==> src/rtl/btn_pkg.sv <==
// Shared constants and state encoding for the button front-end (debouncer and
// gesture classifier).
package btn_pkg;

  localparam int unsigned DEB_CNT_W = 24;

  localparam logic [DEB_CNT_W-1:0] DEF_LONG_CYCLES   = 24'd6_000_000;
  localparam logic [DEB_CNT_W-1:0] DEF_DCLICK_CYCLES = 24'd3_000_000;
  localparam logic [DEB_CNT_W-1:0] DEF_REPEAT_CYCLES = 24'd1_200_000;

  typedef enum logic [2:0] {
    IDLE   = 3'd0,
    PRESS1 = 3'd1,
    WAIT2  = 3'd2,
    PRESS2 = 3'd3,
    HELD   = 3'd4
  } btn_cls_state_t;

endpackage

==> src/rtl/btn_press_classifier_if.sv <==
// Debounced button pulses in, one-cycle gesture events out.
interface btn_press_classifier_if;

  logic btn_down;
  logic btn_up;
  logic single_click;
  logic double_click;
  logic long_press;
  logic repeat_tick;
  logic busy;

  modport master (
    output btn_down, btn_up,
    input  single_click, double_click, long_press, repeat_tick, busy
  );

  modport slave (
    input  btn_down, btn_up,
    output single_click, double_click, long_press, repeat_tick, busy
  );

endinterface

==> src/rtl/btn_press_classifier_cycle_timer.sv <==
// Shared up-counter with synchronous clear and an equality terminal-count flag.
module cycle_timer
  import btn_pkg::*;
#(
  parameter int unsigned CNT_W = DEB_CNT_W
) (
  input  logic             clk,
  input  logic             rst_n,
  input  logic             clr,
  input  logic             en,
  input  logic [CNT_W-1:0] tc_val,
  output logic             tc
);

  logic [CNT_W-1:0] count_r;

  // Counter register: clear has priority over count enable.
  always_ff @(posedge clk or negedge rst_n) begin
    if (!rst_n) begin
      count_r <= '0;
    end else if (clr) begin
      count_r <= '0;
    end else if (en) begin
      count_r <= count_r + CNT_W'(1);
    end else begin
      count_r <= count_r;
    end
  end

  assign tc = (count_r == tc_val);

endmodule

==> src/rtl/btn_press_classifier.sv <==
// Click / double-click / long-press / auto-repeat classifier driven by the
// debouncer's press and release pulses; all outputs registered.
module btn_press_classifier
  import btn_pkg::*;
#(
  parameter logic [DEB_CNT_W-1:0] LONG_CYCLES   = DEF_LONG_CYCLES,
  parameter logic [DEB_CNT_W-1:0] DCLICK_CYCLES = DEF_DCLICK_CYCLES,
  parameter logic [DEB_CNT_W-1:0] REPEAT_CYCLES = DEF_REPEAT_CYCLES,
  parameter int unsigned          CNT_W         = DEB_CNT_W
) (
  input  logic                   clk,
  input  logic                   rst_n,
  btn_press_classifier_if.slave  bus
);

  localparam logic [CNT_W-1:0] LONG_TC_C   = CNT_W'(LONG_CYCLES - 24'd1);
  localparam logic [CNT_W-1:0] DCLICK_TC_C = CNT_W'(DCLICK_CYCLES - 24'd1);
  localparam logic [CNT_W-1:0] REPEAT_TC_C = CNT_W'(REPEAT_CYCLES - 24'd1);

  btn_cls_state_t   state_r;
  btn_cls_state_t   next_s;
  logic             down_s;
  logic             up_s;
  logic             clr_s;
  logic             en_s;
  logic             tc_s;
  logic [CNT_W-1:0] tc_val_s;
  logic             single_s;
  logic             double_s;
  logic             long_s;
  logic             repeat_s;
  logic             single_r;
  logic             double_r;
  logic             long_r;
  logic             repeat_r;
  logic             busy_r;

  // Simultaneous press and release cancel each other out.
  assign down_s = bus.btn_down & ~bus.btn_up;
  assign up_s   = bus.btn_up & ~bus.btn_down;

  cycle_timer #(.CNT_W(CNT_W)) u_timer (
    .clk    (clk),
    .rst_n  (rst_n),
    .clr    (clr_s),
    .en     (en_s),
    .tc_val (tc_val_s),
    .tc     (tc_s)
  );

  // Terminal count selected by the current state.
  always_comb begin
    tc_val_s = '0;
    case (state_r)
      PRESS1:  tc_val_s = LONG_TC_C;
      WAIT2:   tc_val_s = DCLICK_TC_C;
      HELD:    tc_val_s = REPEAT_TC_C;
      default: tc_val_s = '0;
    endcase
  end

  // Next state, timer control and gesture decode; events beat expiries.
  always_comb begin
    next_s   = state_r;
    clr_s    = 1'b1;
    en_s     = 1'b0;
    single_s = 1'b0;
    double_s = 1'b0;
    long_s   = 1'b0;
    repeat_s = 1'b0;
    case (state_r)
      IDLE: begin
        // The press cycle itself is the first held cycle, so long_press
        // lands exactly LONG_CYCLES after the press is sampled.
        if (down_s) begin
          next_s = PRESS1;
          clr_s  = 1'b0;
          en_s   = 1'b1;
        end else begin
          next_s = IDLE;
        end
      end
      PRESS1: begin
        if (up_s) begin
          next_s = WAIT2;
        end else if (tc_s) begin
          next_s = HELD;
          long_s = 1'b1;
        end else begin
          clr_s = 1'b0;
          en_s  = 1'b1;
        end
      end
      WAIT2: begin
        if (down_s) begin
          next_s = PRESS2;
        end else if (tc_s) begin
          next_s   = IDLE;
          single_s = 1'b1;
        end else begin
          clr_s = 1'b0;
          en_s  = 1'b1;
        end
      end
      PRESS2: begin
        if (up_s) begin
          next_s   = IDLE;
          double_s = 1'b1;
        end else begin
          next_s = PRESS2;
        end
      end
      HELD: begin
        if (up_s) begin
          next_s = IDLE;
        end else if (tc_s) begin
          repeat_s = 1'b1;
        end else begin
          clr_s = 1'b0;
          en_s  = 1'b1;
        end
      end
      default: begin
        next_s = IDLE;
      end
    endcase
  end

  // State and output registers; busy also covers the final gesture pulse.
  always_ff @(posedge clk or negedge rst_n) begin
    if (!rst_n) begin
      state_r  <= IDLE;
      single_r <= 1'b0;
      double_r <= 1'b0;
      long_r   <= 1'b0;
      repeat_r <= 1'b0;
      busy_r   <= 1'b0;
    end else begin
      state_r  <= next_s;
      single_r <= single_s;
      double_r <= double_s;
      long_r   <= long_s;
      repeat_r <= repeat_s;
      busy_r   <= (next_s != IDLE) | single_s | double_s;
    end
  end

  assign bus.single_click = single_r;
  assign bus.double_click = double_r;
  assign bus.long_press   = long_r;
  assign bus.repeat_tick  = repeat_r;
  assign bus.busy         = busy_r;

endmodule

==> src/flat_wrapper.sv <==
// flat-port wrapper written by rule: the top's interface ports become plain ports
module btn_press_classifier_flat import btn_pkg::*;
#(
  parameter logic [DEB_CNT_W-1:0] LONG_CYCLES   = DEF_LONG_CYCLES,
  parameter logic [DEB_CNT_W-1:0] DCLICK_CYCLES = DEF_DCLICK_CYCLES,
  parameter logic [DEB_CNT_W-1:0] REPEAT_CYCLES = DEF_REPEAT_CYCLES,
  parameter int unsigned          CNT_W         = DEB_CNT_W
)
  (clk, rst_n, bus_btn_down, bus_btn_up, bus_single_click, bus_double_click, bus_long_press, bus_repeat_tick, bus_busy);
  btn_press_classifier_if bus_i ();
  input  logic clk;
  input  logic rst_n;
  input wire logic [$bits(bus_i.btn_down)-1:0] bus_btn_down;
  input wire logic [$bits(bus_i.btn_up)-1:0] bus_btn_up;
  output wire logic [$bits(bus_i.single_click)-1:0] bus_single_click;
  output wire logic [$bits(bus_i.double_click)-1:0] bus_double_click;
  output wire logic [$bits(bus_i.long_press)-1:0] bus_long_press;
  output wire logic [$bits(bus_i.repeat_tick)-1:0] bus_repeat_tick;
  output wire logic [$bits(bus_i.busy)-1:0] bus_busy;
  assign bus_i.btn_down = bus_btn_down;
  assign bus_i.btn_up = bus_btn_up;
  assign bus_single_click = bus_i.single_click;
  assign bus_double_click = bus_i.double_click;
  assign bus_long_press = bus_i.long_press;
  assign bus_repeat_tick = bus_i.repeat_tick;
  assign bus_busy = bus_i.busy;
  btn_press_classifier #(.LONG_CYCLES(LONG_CYCLES), .DCLICK_CYCLES(DCLICK_CYCLES), .REPEAT_CYCLES(REPEAT_CYCLES), .CNT_W(CNT_W)) u_core (.clk(clk), .rst_n(rst_n), .bus(bus_i));
endmodule
==> config.mk <==
export PLATFORM = asap7
export DESIGN_NAME = btn_press_classifier_flat
export DESIGN_NICKNAME = d
export VERILOG_FILES = /design/src/rtl/btn_pkg.sv /design/src/rtl/btn_press_classifier_if.sv /design/src/rtl/btn_press_classifier_cycle_timer.sv /design/src/rtl/btn_press_classifier.sv /design/src/flat_wrapper.sv
export SDC_FILE = /design/constraint.sdc
export NUM_CORES = 1
export LEC_CHECK = 0
export ABC_AREA = 1
export BUFFER_PORTS_ARGS = -buffer_cell BUFx2_ASAP7_75t_R
export CAP_MARGIN = 25
export CORE_MARGIN = 2.5
export CORE_UTILIZATION = 65
export CORNER = BC
export CTS_CLUSTER_SIZE = 8
export DETAILED_ROUTE_END_ITERATION = 6
export GPL_TIMING_DRIVEN = 1
export MAX_ROUTING_LAYER = M5
export PLACE_DENSITY_LB_ADDON = 0.05
export SLEW_MARGIN = 20
export SYNTH_ARGS = -nofsm -noshare
export SYNTH_HDL_FRONTEND = slang
export SYNTH_SLANG_ARGS = --single-unit
==> constraint.sdc <==
# times in ps, capacitances in fF
create_clock -name clk -period 530 [get_ports clk]
set_input_delay 0 -clock clk [delete_from_list [all_inputs] [get_ports clk]]
set_output_delay 0 -clock clk [all_outputs]
set_load 1 [all_outputs]
======== Word-level counts from Yosys, hierarchy flattened ========
Cells that the tools add are included.
operators by class
  eq/ne operators ......................... 5
  add/subtract/negate cells ............... 1
  reduce and logical (&&, ||, !) cells .... 4
  bitwise logic cells ..................... 6
  multiplexer cells ....................... 28
operator list
  kind                   number
  $pmux 23 s3            1
  $mux 24                2
  $add 24x1->24 const B  1
  $eq 24x24->1           1
  $mux 1                 16
  $mux 3                 5
  $pmux 3 s5             1
  $eq 3x2->1 const B     2
  $pmux 1 s3             2
  $eq 3x1->1 const B     1
  $eq 3x3->1 const B     1
  $logic_not 3->1        1
  $reduce_bool 3->1      1
  $and 1x1->1            2
  $mux 2                 1
  $not 1->1              2
  $or 1x1->1             2
  $reduce_bool 2->1      1
  $reduce_or 2->1        1
word-level totals
  register bits after elaboration ......... 32
  bits of input ports ..................... 4
  output and inout port bits .............. 5
  logic and storage cells ................. 51

======== Logic depth before layout (Yosys ltp) ========
Gate-level depths: netlist (run 1).
  word-level depth ........................ 9
  mapped depth ............................ 13
  gate-level depth less buffers ........... 12

======== Modules after synthesis ========
From an unflattened synthesis (run 1), not the netlist that was laid out.
unflattened totals
  cell total of the unflattened synthesis .. 298
  area, all modules ....................... 38.914 µm²
modules (own cells, without submodules)
  module                cells each  area each (µm²)  times used  seq. area each (µm²)
  cycle_timer           225         30.560           1           9.098
  btn_press_classifier  73          8.354            1           3.033

======== Worst setup path before layout (run 1) ========
No wires, ideal clock.
  kind .................................... flip-flop to flip-flop
  start point ............................. register u_core.state_r[1]
  end point ............................... register u_core.u_timer.count_r[17]
  stages on the path, launching flop included .. 14
  setup time .............................. 14.6 ps
  path slack .............................. 279.2 ps
  required time ........................... 515.4 ps
  path buffers ............................ 2
  clock period less this slack ............ 250.8 ps
  data arrival time ....................... 236.2 ps
  cell sequence ........................... DFFASRHQNx1 -> BUFx4f -> NAND2x2 -> NOR2x2 -> NOR2x2 -> NAND2x2 -> NOR2x1 -> INVx2 -> OAI21x1 -> NAND3x2 -> NAND2x2 -> NAND2x2 -> BUFx4f -> OA21x2
on the way
  longest elaborated chain between the ends .. 7
  elaborated cells on any way between the ends .. 17
  classes of those cells .................. 4 x eq/ne; 10 x mux; 3 x reduce/logical
RTL lines
  item                                                 RTL line                                                                             RTL
  start, declared                                      btn_press_classifier.sv:20                                                           btn_cls_state_t state_r;
  start signal, assigned                               btn_press_classifier.sv:139                                                          state_r <= next_s;
  $eq 3x3->1, or another cell as far along             btn_press_classifier.sv:54, btn_press_classifier.sv:71
  $pmux 23 s3                                          btn_press_classifier.sv:54                                                           case (state_r)
  $eq 24x24->1                                         btn_press_classifier_cycle_timer.sv:30                                               assign tc = (count_r == tc_val);
  $mux 1                                               btn_press_classifier.sv:86, btn_press_classifier.sv:97, btn_press_classifier.sv:116
  $mux 1 (on tied branches)                            btn_press_classifier.sv:95, btn_press_classifier.sv:84
  $pmux 1 s3                                           btn_press_classifier.sv:71                                                           case (state_r)
  $mux 24 / $reduce_bool 2->1 (equally long branches)  --
  end signal, assigned                                 btn_press_classifier_cycle_timer.sv:24                                               count_r <= count_r + CNT_W'(1);
  end signal, assigned                                 btn_press_classifier_cycle_timer.sv:26                                               count_r <= count_r;
  end, declared                                        btn_press_classifier_cycle_timer.sv:15                                               logic [CNT_W-1:0] count_r;
Parallel ways exist; a longest one is shown, timed or not.
A chain may end at the register's enable or synchronous reset.

======== Worst setup path in the final report (run 1) ========
  start point ............................. register u_core.state_r[2]
  end point ............................... register u_core.u_timer.count_r[16]
Same word-level chain as after synthesis.

==> results of run 1 <==
## flip-flops by register name, indices dropped and copies added (netlist names)
name / count
u_core.bus.long_press: 1
u_core.bus.repeat_tick: 1
u_core.u_timer.count_r: 24
u_core.bus.single_click: 1
u_core.bus.double_click: 1
u_core.bus.busy: 1
u_core.state_r: 3
## power groups by stage
stage	logic [W]	clock network, W	registers [W]
5_1_grt	0.000228	0.0000659	0.0000893
3_3_place_gp	0.000215	0	0.0000898
4_1_cts	0.000218	0.0000632	0.0000884
2_1_floorplan	0.000221	0	0.0000760
6_report	0.000218	0.0000636	0.0000884
3_5_place_dp	0.000217	0	0.0000904
## cells by family (layout without fill, tap and decap cells)
logic type	after synthesis	in the layout	share of synthesized area (%)
simple gates	129	129	39.16
buf+inv	47	65	7.311
compound gates	33	33	10.77
flops	32	32	35.57
xor+xnor	15	15	7.054
other cells	1	32	0.1283
## worst max path at each step
stage / startpoint / end / slack, ps / cells after the start
after floorplan: u_core.state_r[1]$_DFF_PN0_ / u_core.u_timer.count_r[17]$_DFF_PN0_ / 279 / 13
after CTS: u_core.state_r[2]$_DFF_PN0_ / u_core.u_timer.count_r[23]$_DFF_PN0_ / 224 / 11
final: u_core.state_r[2]$_DFF_PN0_ / u_core.u_timer.count_r[16]$_DFF_PN0_ / 220 / 11
after global routing: u_core.state_r[2]$_DFF_PN0_ / u_core.u_timer.count_r[16]$_DFF_PN0_ / 207 / 11
after global placement: u_core.state_r[2]$_DFF_PN0_ / u_core.u_timer.count_r[23]$_DFF_PN0_ / 234 / 11
after detailed placement: u_core.state_r[2]$_DFF_PN0_ / u_core.u_timer.count_r[23]$_DFF_PN0_ / 228 / 11
## layer usage
layer	vias up	part of all wire [%]
M3	118	47
M7	-	0
M2	1168	42
M1	865	-
M6	0	0
M5	0	2.2
M4	16	8.6
## cell usage in the layout, fill, tap and decap left out, types with 11 or more instances in the layout
cell type,count
AND2x2,22
NAND2x1,25
BUFx2,20
INVx1,38
OAI21x1,11
NOR2x1,30
AND3x1,14
TIEHIx1,32
DFFASRHQNx1,32
XOR2x2,15
## cell type report
class | count | area [um2]
Clock buffer | 7 | 0.7144
Clock inverter | 1 | 0.07290
Fill cell | 276 | 12.16
Inverter | 42 | 1.895
Multi-Input combinational cell | 177 | 19.44
Sequential cell | 32 | 12.13
Tap cell | 52 | 1.516
Tie cell | 32 | 1.400
Timing Repair Buffer | 15 | 1.094
## worst min-delay path, cell delays in order
cell	delay, ps
BUFx2	10
BUFx2	13
OR4x1	19
AOI211x1	17
## metrics by stage
step | utilization [%] | std cells
detailed placement | 73.31 | 343
CTS | 75.88 | 358
global placement | 73.31 | 343
global route | 75.88 | 358
finish | 75.88 | 358
floorplan | - | 288
==> flow_metrics.py, run 1 <==
metrics = {
    "critical_path": {
        "worst-path-buf-inv": 1,
        "cpPeakStageDelay_ps": 80,
        "r2r-end": "u_core.u_timer.count_r[16]$_DFF_PN0_",
        "r2r_slack_ps": 220,
        "crit_arrival_ps": 335,
        "crit_type": "reg2reg",
        "cp_max_fo": 19,
        "startpoint_type": "flip-flop",
        "worst_path_most_repeated_cell": "NOR2x1",
        "cp.required_ps": 555,
        "cp_slowest_cell": "DFFASRHQNx1",
        "crit_family": "simple AND/OR/NAND/NOR gates",
        "timing.rr.start": "u_core.state_r[2]$_DFF_PN0_",
        "ff2ff_path_depth": 11,
        "end_kind": "flip-flop",
        "path_cells": "NAND2x1, NOR2x2, NOR2x1, NOR2x1, NAND2x1, NOR2x1, NAND3x2, NAND2x2, NAND2x2, INVx2, AOI21x1",
    },
    "synth": {
        "yosysTopAreaCell": "DFFASRHQNx1",
        "synth-seq-cells": 32,
        "yosys.cell_count.top_type": "INVx1",
        "yosys_warnings": 1,
        "avgSynthCellArea_um2": 0.1327,
        "netlist_instances": 257,
        "ys_seq_area_share_pct": 35.57,
        "synth_commonest_cells": "38 x INVx1, 32 x DFFASRHQNx1, 30 x NOR2x1",
        "synth_top_area_share_pct": 35.57,
        "ys_types": 26,
        "async_reset_ff_share_pct": 100.0,
        "synth_area_leaders": "DFFASRHQNx1 36%, NOR2x1 7.7%, XOR2x2 7.1%",
        "synth_area_um2": 34.10,
        "synth-main-ff-cell": "DFFASRHQNx1",
    },
    "global_routing": {
        "grt_util_m2_pct": 11.01,
        "grt_first_pass_wirelength_um": 918,
        "gr-total-overflow": 0,
        "grt.busiest_layer": "M2",
        "grt_pass1_vias": 2010,
        "grt_max_degree": 33,
        "grt_use_m4_pct": 1.171,
        "track_usage_pct": 6.031,
        "gr-usage-m3_pct": 9.073,
    },
    "pwr": {
        "power.internal_w": 0.0001731,
        "power_frac_seq_pct": 23.9,
        "comb_power_share_pct": 58.9,
        "p_leak_nw": 19.07,
        "powerDensity_nw_per_um2": 9659,
        "p_sw_share_pct": 53.15,
        "pwr-share-clk_pct": 17.2,
        "total_power_w": 0.0003695,
        "irDropWorstVdd_mv": 2.917,
        "p_sw_w": 0.0001964,
    },
    "sta": {
        "rsz0062_at_grt": "no",
        "maxSlewViolCount": 0,
        "worst_slew_pin_slew_ps": 101.3,
        "tns_ps": 0,
        "fmax_mhz": 3229,
        "clock_skew_ps": 3.015,
        "finalHoldViolations": 0,
        "finalSetupViolations": 0,
        "max_slew_margin_pct": 68.36,
        "worst_slack_ps": 220.3,
        "period_share_pct": 58.43,
        "timing.hold.ws_ps": 7.940,
        "period_minus_slack_ps": 309.7,
    },
    "final_layout": {
        "drive_gt1_share_pct": 27.78,
        "antenna-diode-count": 0,
        "final_net_count": 309,
        "final_cell_area_um2": 38.26,
        "syn_to_final_growth_pct": 12.18,
    },
    "die": {
        "num_rows": 26,
        "start_util_pct": 67.64,
        "dieArea_um2": 149.9,
        "ios": 9,
        "core_area_um2": 50.42,
        "die_w_um": 12.24,
        "die_h_um": 12.24,
    },
    "status": {
        "status": "finished clean",
    },
    "clocking": {
        "post-cts-setup-buffer-count": 0,
        "cts_sinks": 32,
        "cts_hold_buf": 7,
        "cts_resized": 0,
        "cts_buffer_depth": 2,
        "cts-buffers-inserted": 5,
        "clk_latency_ps": 38,
        "clk_pin_slew_ps": 24,
        "root_buffer": "BUFx2",
        "cts_htree_levels": 2,
        "cts_tree": "built",
    },
    "placed_design": {
        "place_congestion": 0.6170,
        "dpl_worst_slack_ps": 227.7,
        "place_hpwl_um": 425.8,
        "portBuffers": 8,
        "place_area_um2": 36.96,
    },
    "routing": {
        "m4_wirelength_um": 46,
        "wl_um": 538,
        "wl_m2_um": 224,
        "dr_wl_m3_um": 255,
        "ant_nets": 0,
        "vias": 2167,
        "avgViaCountPerCell": 6.053,
        "dr.pass1.iters": 4,
        "post-route-drc-count": 0,
        "drtIter0Drc": 18,
        "wl_per_cell_um": 1.503,
    },
    "min_path": {
        "hold_end": "u_core.u_timer.count_r[1]$_DFF_PN0_",
        "min_from": "bus_btn_up",
        "hp-class": "in2reg",
        "whs_path_depth": 4,
    },
    "flow_run": {
        "maxCapViolCount": 0,
    },
}
Power figures use the tool's default switching activity.
==> run 2: changes to the inputs <==
--- a/config.mk
+++ b/config.mk
@@ -9,7 +9,7 @@
 export BUFFER_PORTS_ARGS = -buffer_cell BUFx2_ASAP7_75t_R
 export CAP_MARGIN = 25
 export CORE_MARGIN = 2.5
-export CORE_UTILIZATION = 65
+export CORE_UTILIZATION = 62
 export CORNER = BC
 export CTS_CLUSTER_SIZE = 8
 export DETAILED_ROUTE_END_ITERATION = 6
==> constraint.sdc (replaced) <==
# times in ps, capacitances in fF
create_clock -name clk -period 300 [get_ports clk]
set_input_delay 0 -clock clk [delete_from_list [all_inputs] [get_ports clk]]
set_output_delay 0 -clock clk [all_outputs]
set_load 1 [all_outputs]
==> run 2 against run 1 <==
  * Die area rose by 2.8%
  * Power rose by 82%
  * Highest routed layer unchanged
  * Largest power group unchanged
  * Largest cell class unchanged
  * Non-clock buffer count rose by 8
  * Critical endpoint unchanged
==> flow_metrics.py, run 2 (synthesis gave the netlist of run 1 again) <==
metrics = {
    "clocking": {
        "cts_resized": 0,
        "cts_htree_levels": 2,
        "clk_pin_slew_ps": 24,
        "cts_buffer_depth": 2,
        "cts-buffers-inserted": 5,
        "clk_latency_ps": 38,
        "cts_tree": "built",
        "cts_sinks": 32,
        "root_buffer": "BUFx2",
    },
    "placed_design": {
        "place_hpwl_um": 437.9,
        "place_congestion": 0.6128,
        "dp_cells": 349,
        "portBuffers": 8,
    },
    "global_routing": {
        "track_usage_pct": 6.155,
        "gr-total-overflow": 0,
        "grt_first_pass_wirelength_um": 942,
        "grt_max_degree": 33,
        "grt_pass1_vias": 2029,
    },
    "sta": {
        "maxSlewViolCount": 0,
        "fmax_mhz": 3492,
        "period_minus_slack_ps": 286.4,
        "tns_ps": 0,
        "finalHoldViolations": 0,
        "finalSetupViolations": 0,
        "max_slew_margin_pct": 68.45,
        "clock_skew_ps": 3.689,
        "period_share_pct": 95.47,
        "worst_slew_pin_slew_ps": 101.0,
        "rsz0062_at_grt": "no",
    },
    "critical_path": {
        "cp.depth": 13,
        "crit_start": "u_core.state_r[1]$_DFF_PN0_",
        "crit_family": "simple AND/OR/NAND/NOR gates",
        "cp_slowest_cell": "DFFASRHQNx1",
        "cp.required_ps": 324,
        "end_kind": "flip-flop",
        "cpPeakStageDelay_ps": 41,
        "cp_max_fo": 19,
        "crit_arrival_ps": 311,
        "ff2ff_path_depth": 13,
        "r2r-end": "u_core.u_timer.count_r[16]$_DFF_PN0_",
        "startpoint_type": "flip-flop",
        "path_cells": "BUFx3, NAND2x2, NOR2x2, NOR2x2, NAND2x2, NOR2x1, INVx2, OAI21x1, NAND3x2, NAND2x2, NAND2x2, INVx2, AOI21x1",
        "worst_path_most_repeated_cell": "NAND2x2",
        "timing.rr.start": "u_core.state_r[1]$_DFF_PN0_",
        "crit_type": "reg2reg",
        "r2r_slack_ps": 14,
        "worst-path-buf-inv": 3,
    },
    "routing": {
        "dr.max_layer_used": "M5",
        "dr_wl_m3_um": 281,
        "avgViaCountPerCell": 5.978,
        "wl_m2_um": 218,
        "ant_nets": 0,
        "vias": 2188,
        "m4_wirelength_um": 46,
        "wl_um": 559,
        "post-route-drc-count": 0,
        "drtIter0Drc": 63,
        "dr.pass1.iters": 4,
        "wl_per_cell_um": 1.527,
    },
    "final_layout": {
        "final_net_count": 317,
        "regMostFlops": "u_core.u_timer.count_r",
        "fin_cells": 366,
        "antenna-diode-count": 0,
        "reg_top3": "u_core.u_timer.count_r: 24 flops, u_core.state_r: 3 flops",
        "mostFrequentLayoutCell": "INVx1",
        "final_cell_mix": "38 x INVx1, 32 x DFFASRHQNx1, 32 x TIEHIx1",
        "syn_to_final_growth_pct": 14.11,
        "largest_register_ff_count": 24,
        "drive_gt1_share_pct": 29.62,
    },
    "die": {
        "num_rows": 26,
        "start_util_pct": 66.15,
        "core_area_um2": 51.55,
        "die_w_um": 12.42,
        "dieArea_um2": 154.2,
        "die_h_um": 12.42,
        "ios": 9,
    },
    "status": {
        "status": "finished clean",
    },
    "min_path": {
        "hp-class": "in2reg",
        "min_from": "bus_btn_up",
        "whs_path_depth": 4,
        "hold_end": "u_core.u_timer.count_r[1]$_DFF_PN0_",
    },
    "pwr": {
        "irDropWorstVdd_mv": 4.344,
        "p_leak_nw": 19.94,
        "powerDensity_nw_per_um2": 17310,
    },
    "flow_run": {
        "maxCapViolCount": 0,
    },
}
run 2: stage by stage:
step           hold WS, ps  setup WS [ps]  total power, W  cell area (um2)  util (%)
2_1_floorplan       -16.90          49.20       0.0005240            35.46         -
3_3_place_gp         19.97          15.82       0.0005589            37.49     72.71
3_5_place_dp         20.53          11.11       0.0005637            37.49     72.71
4_1_cts              5.634          7.616       0.0006714            38.74     75.14
5_1_grt              6.499          5.934       0.0006976            38.91     75.48
6_report             7.469          13.59       0.0006736            38.91     75.48
run 2: layout make-up:
cell class	instances	area, um2
tap	52	1.516
clock buffer	7	0.6707
inverter	42	1.895
sequential	32	12.13
multi-input combinational	177	19.44
clock inverter	1	0.07290
fill	274	12.64
tie	32	1.400
timing repair buffer	23	1.793
run 2: power by group:
group / total [W] / switching, W / internal (W)
Clock: 0.000108 / 0.0000567 / 0.0000508
Sequential: 0.000132 / 0.00000912 / 0.000123
Combinational: 0.000434 / 0.000288 / 0.000146
Total: 0.000674 / 0.000354 / 0.000320
run 2: tightest hold or removal path: stages:
cell and delay, ps:
BUFx2 10, BUFx2 13, OR4x1 18, AOI211x1 17
run 2: per-layer routing:
metal | vias to the layer above | GRT usage (%)
M1 | 881 | -
M3 | 111 | 9.345
M4 | 12 | 1.650
M6 | 0 | -
M2 | 1184 | 10.90
M7 | - | -
M5 | 0 | 0.9626
run 2: how the worst max path moves through the flow:
| stage | end |
|---|---|
| finish | u_core.u_timer.count_r[16]$_DFF_PN0_ |
| CTS | u_core.u_timer.count_r[16]$_DFF_PN0_ |
| global placement | u_core.u_timer.count_r[23]$_DFF_PN0_ |
| global route | u_core.u_timer.count_r[16]$_DFF_PN0_ |
| detailed placement | u_core.u_timer.count_r[16]$_DFF_PN0_ |
| floorplan | u_core.u_timer.count_r[17]$_DFF_PN0_ |
run 2: repair_timing:
| item | 4_1_cts | 5_1_grt |
|---|---|---|
| setup endpoints to repair | 0 | 5 |
| setup buffers | 0 | 2 |
| hold buffers | 7 | 0 |
| hold endpoints to repair | 37 | 0 |
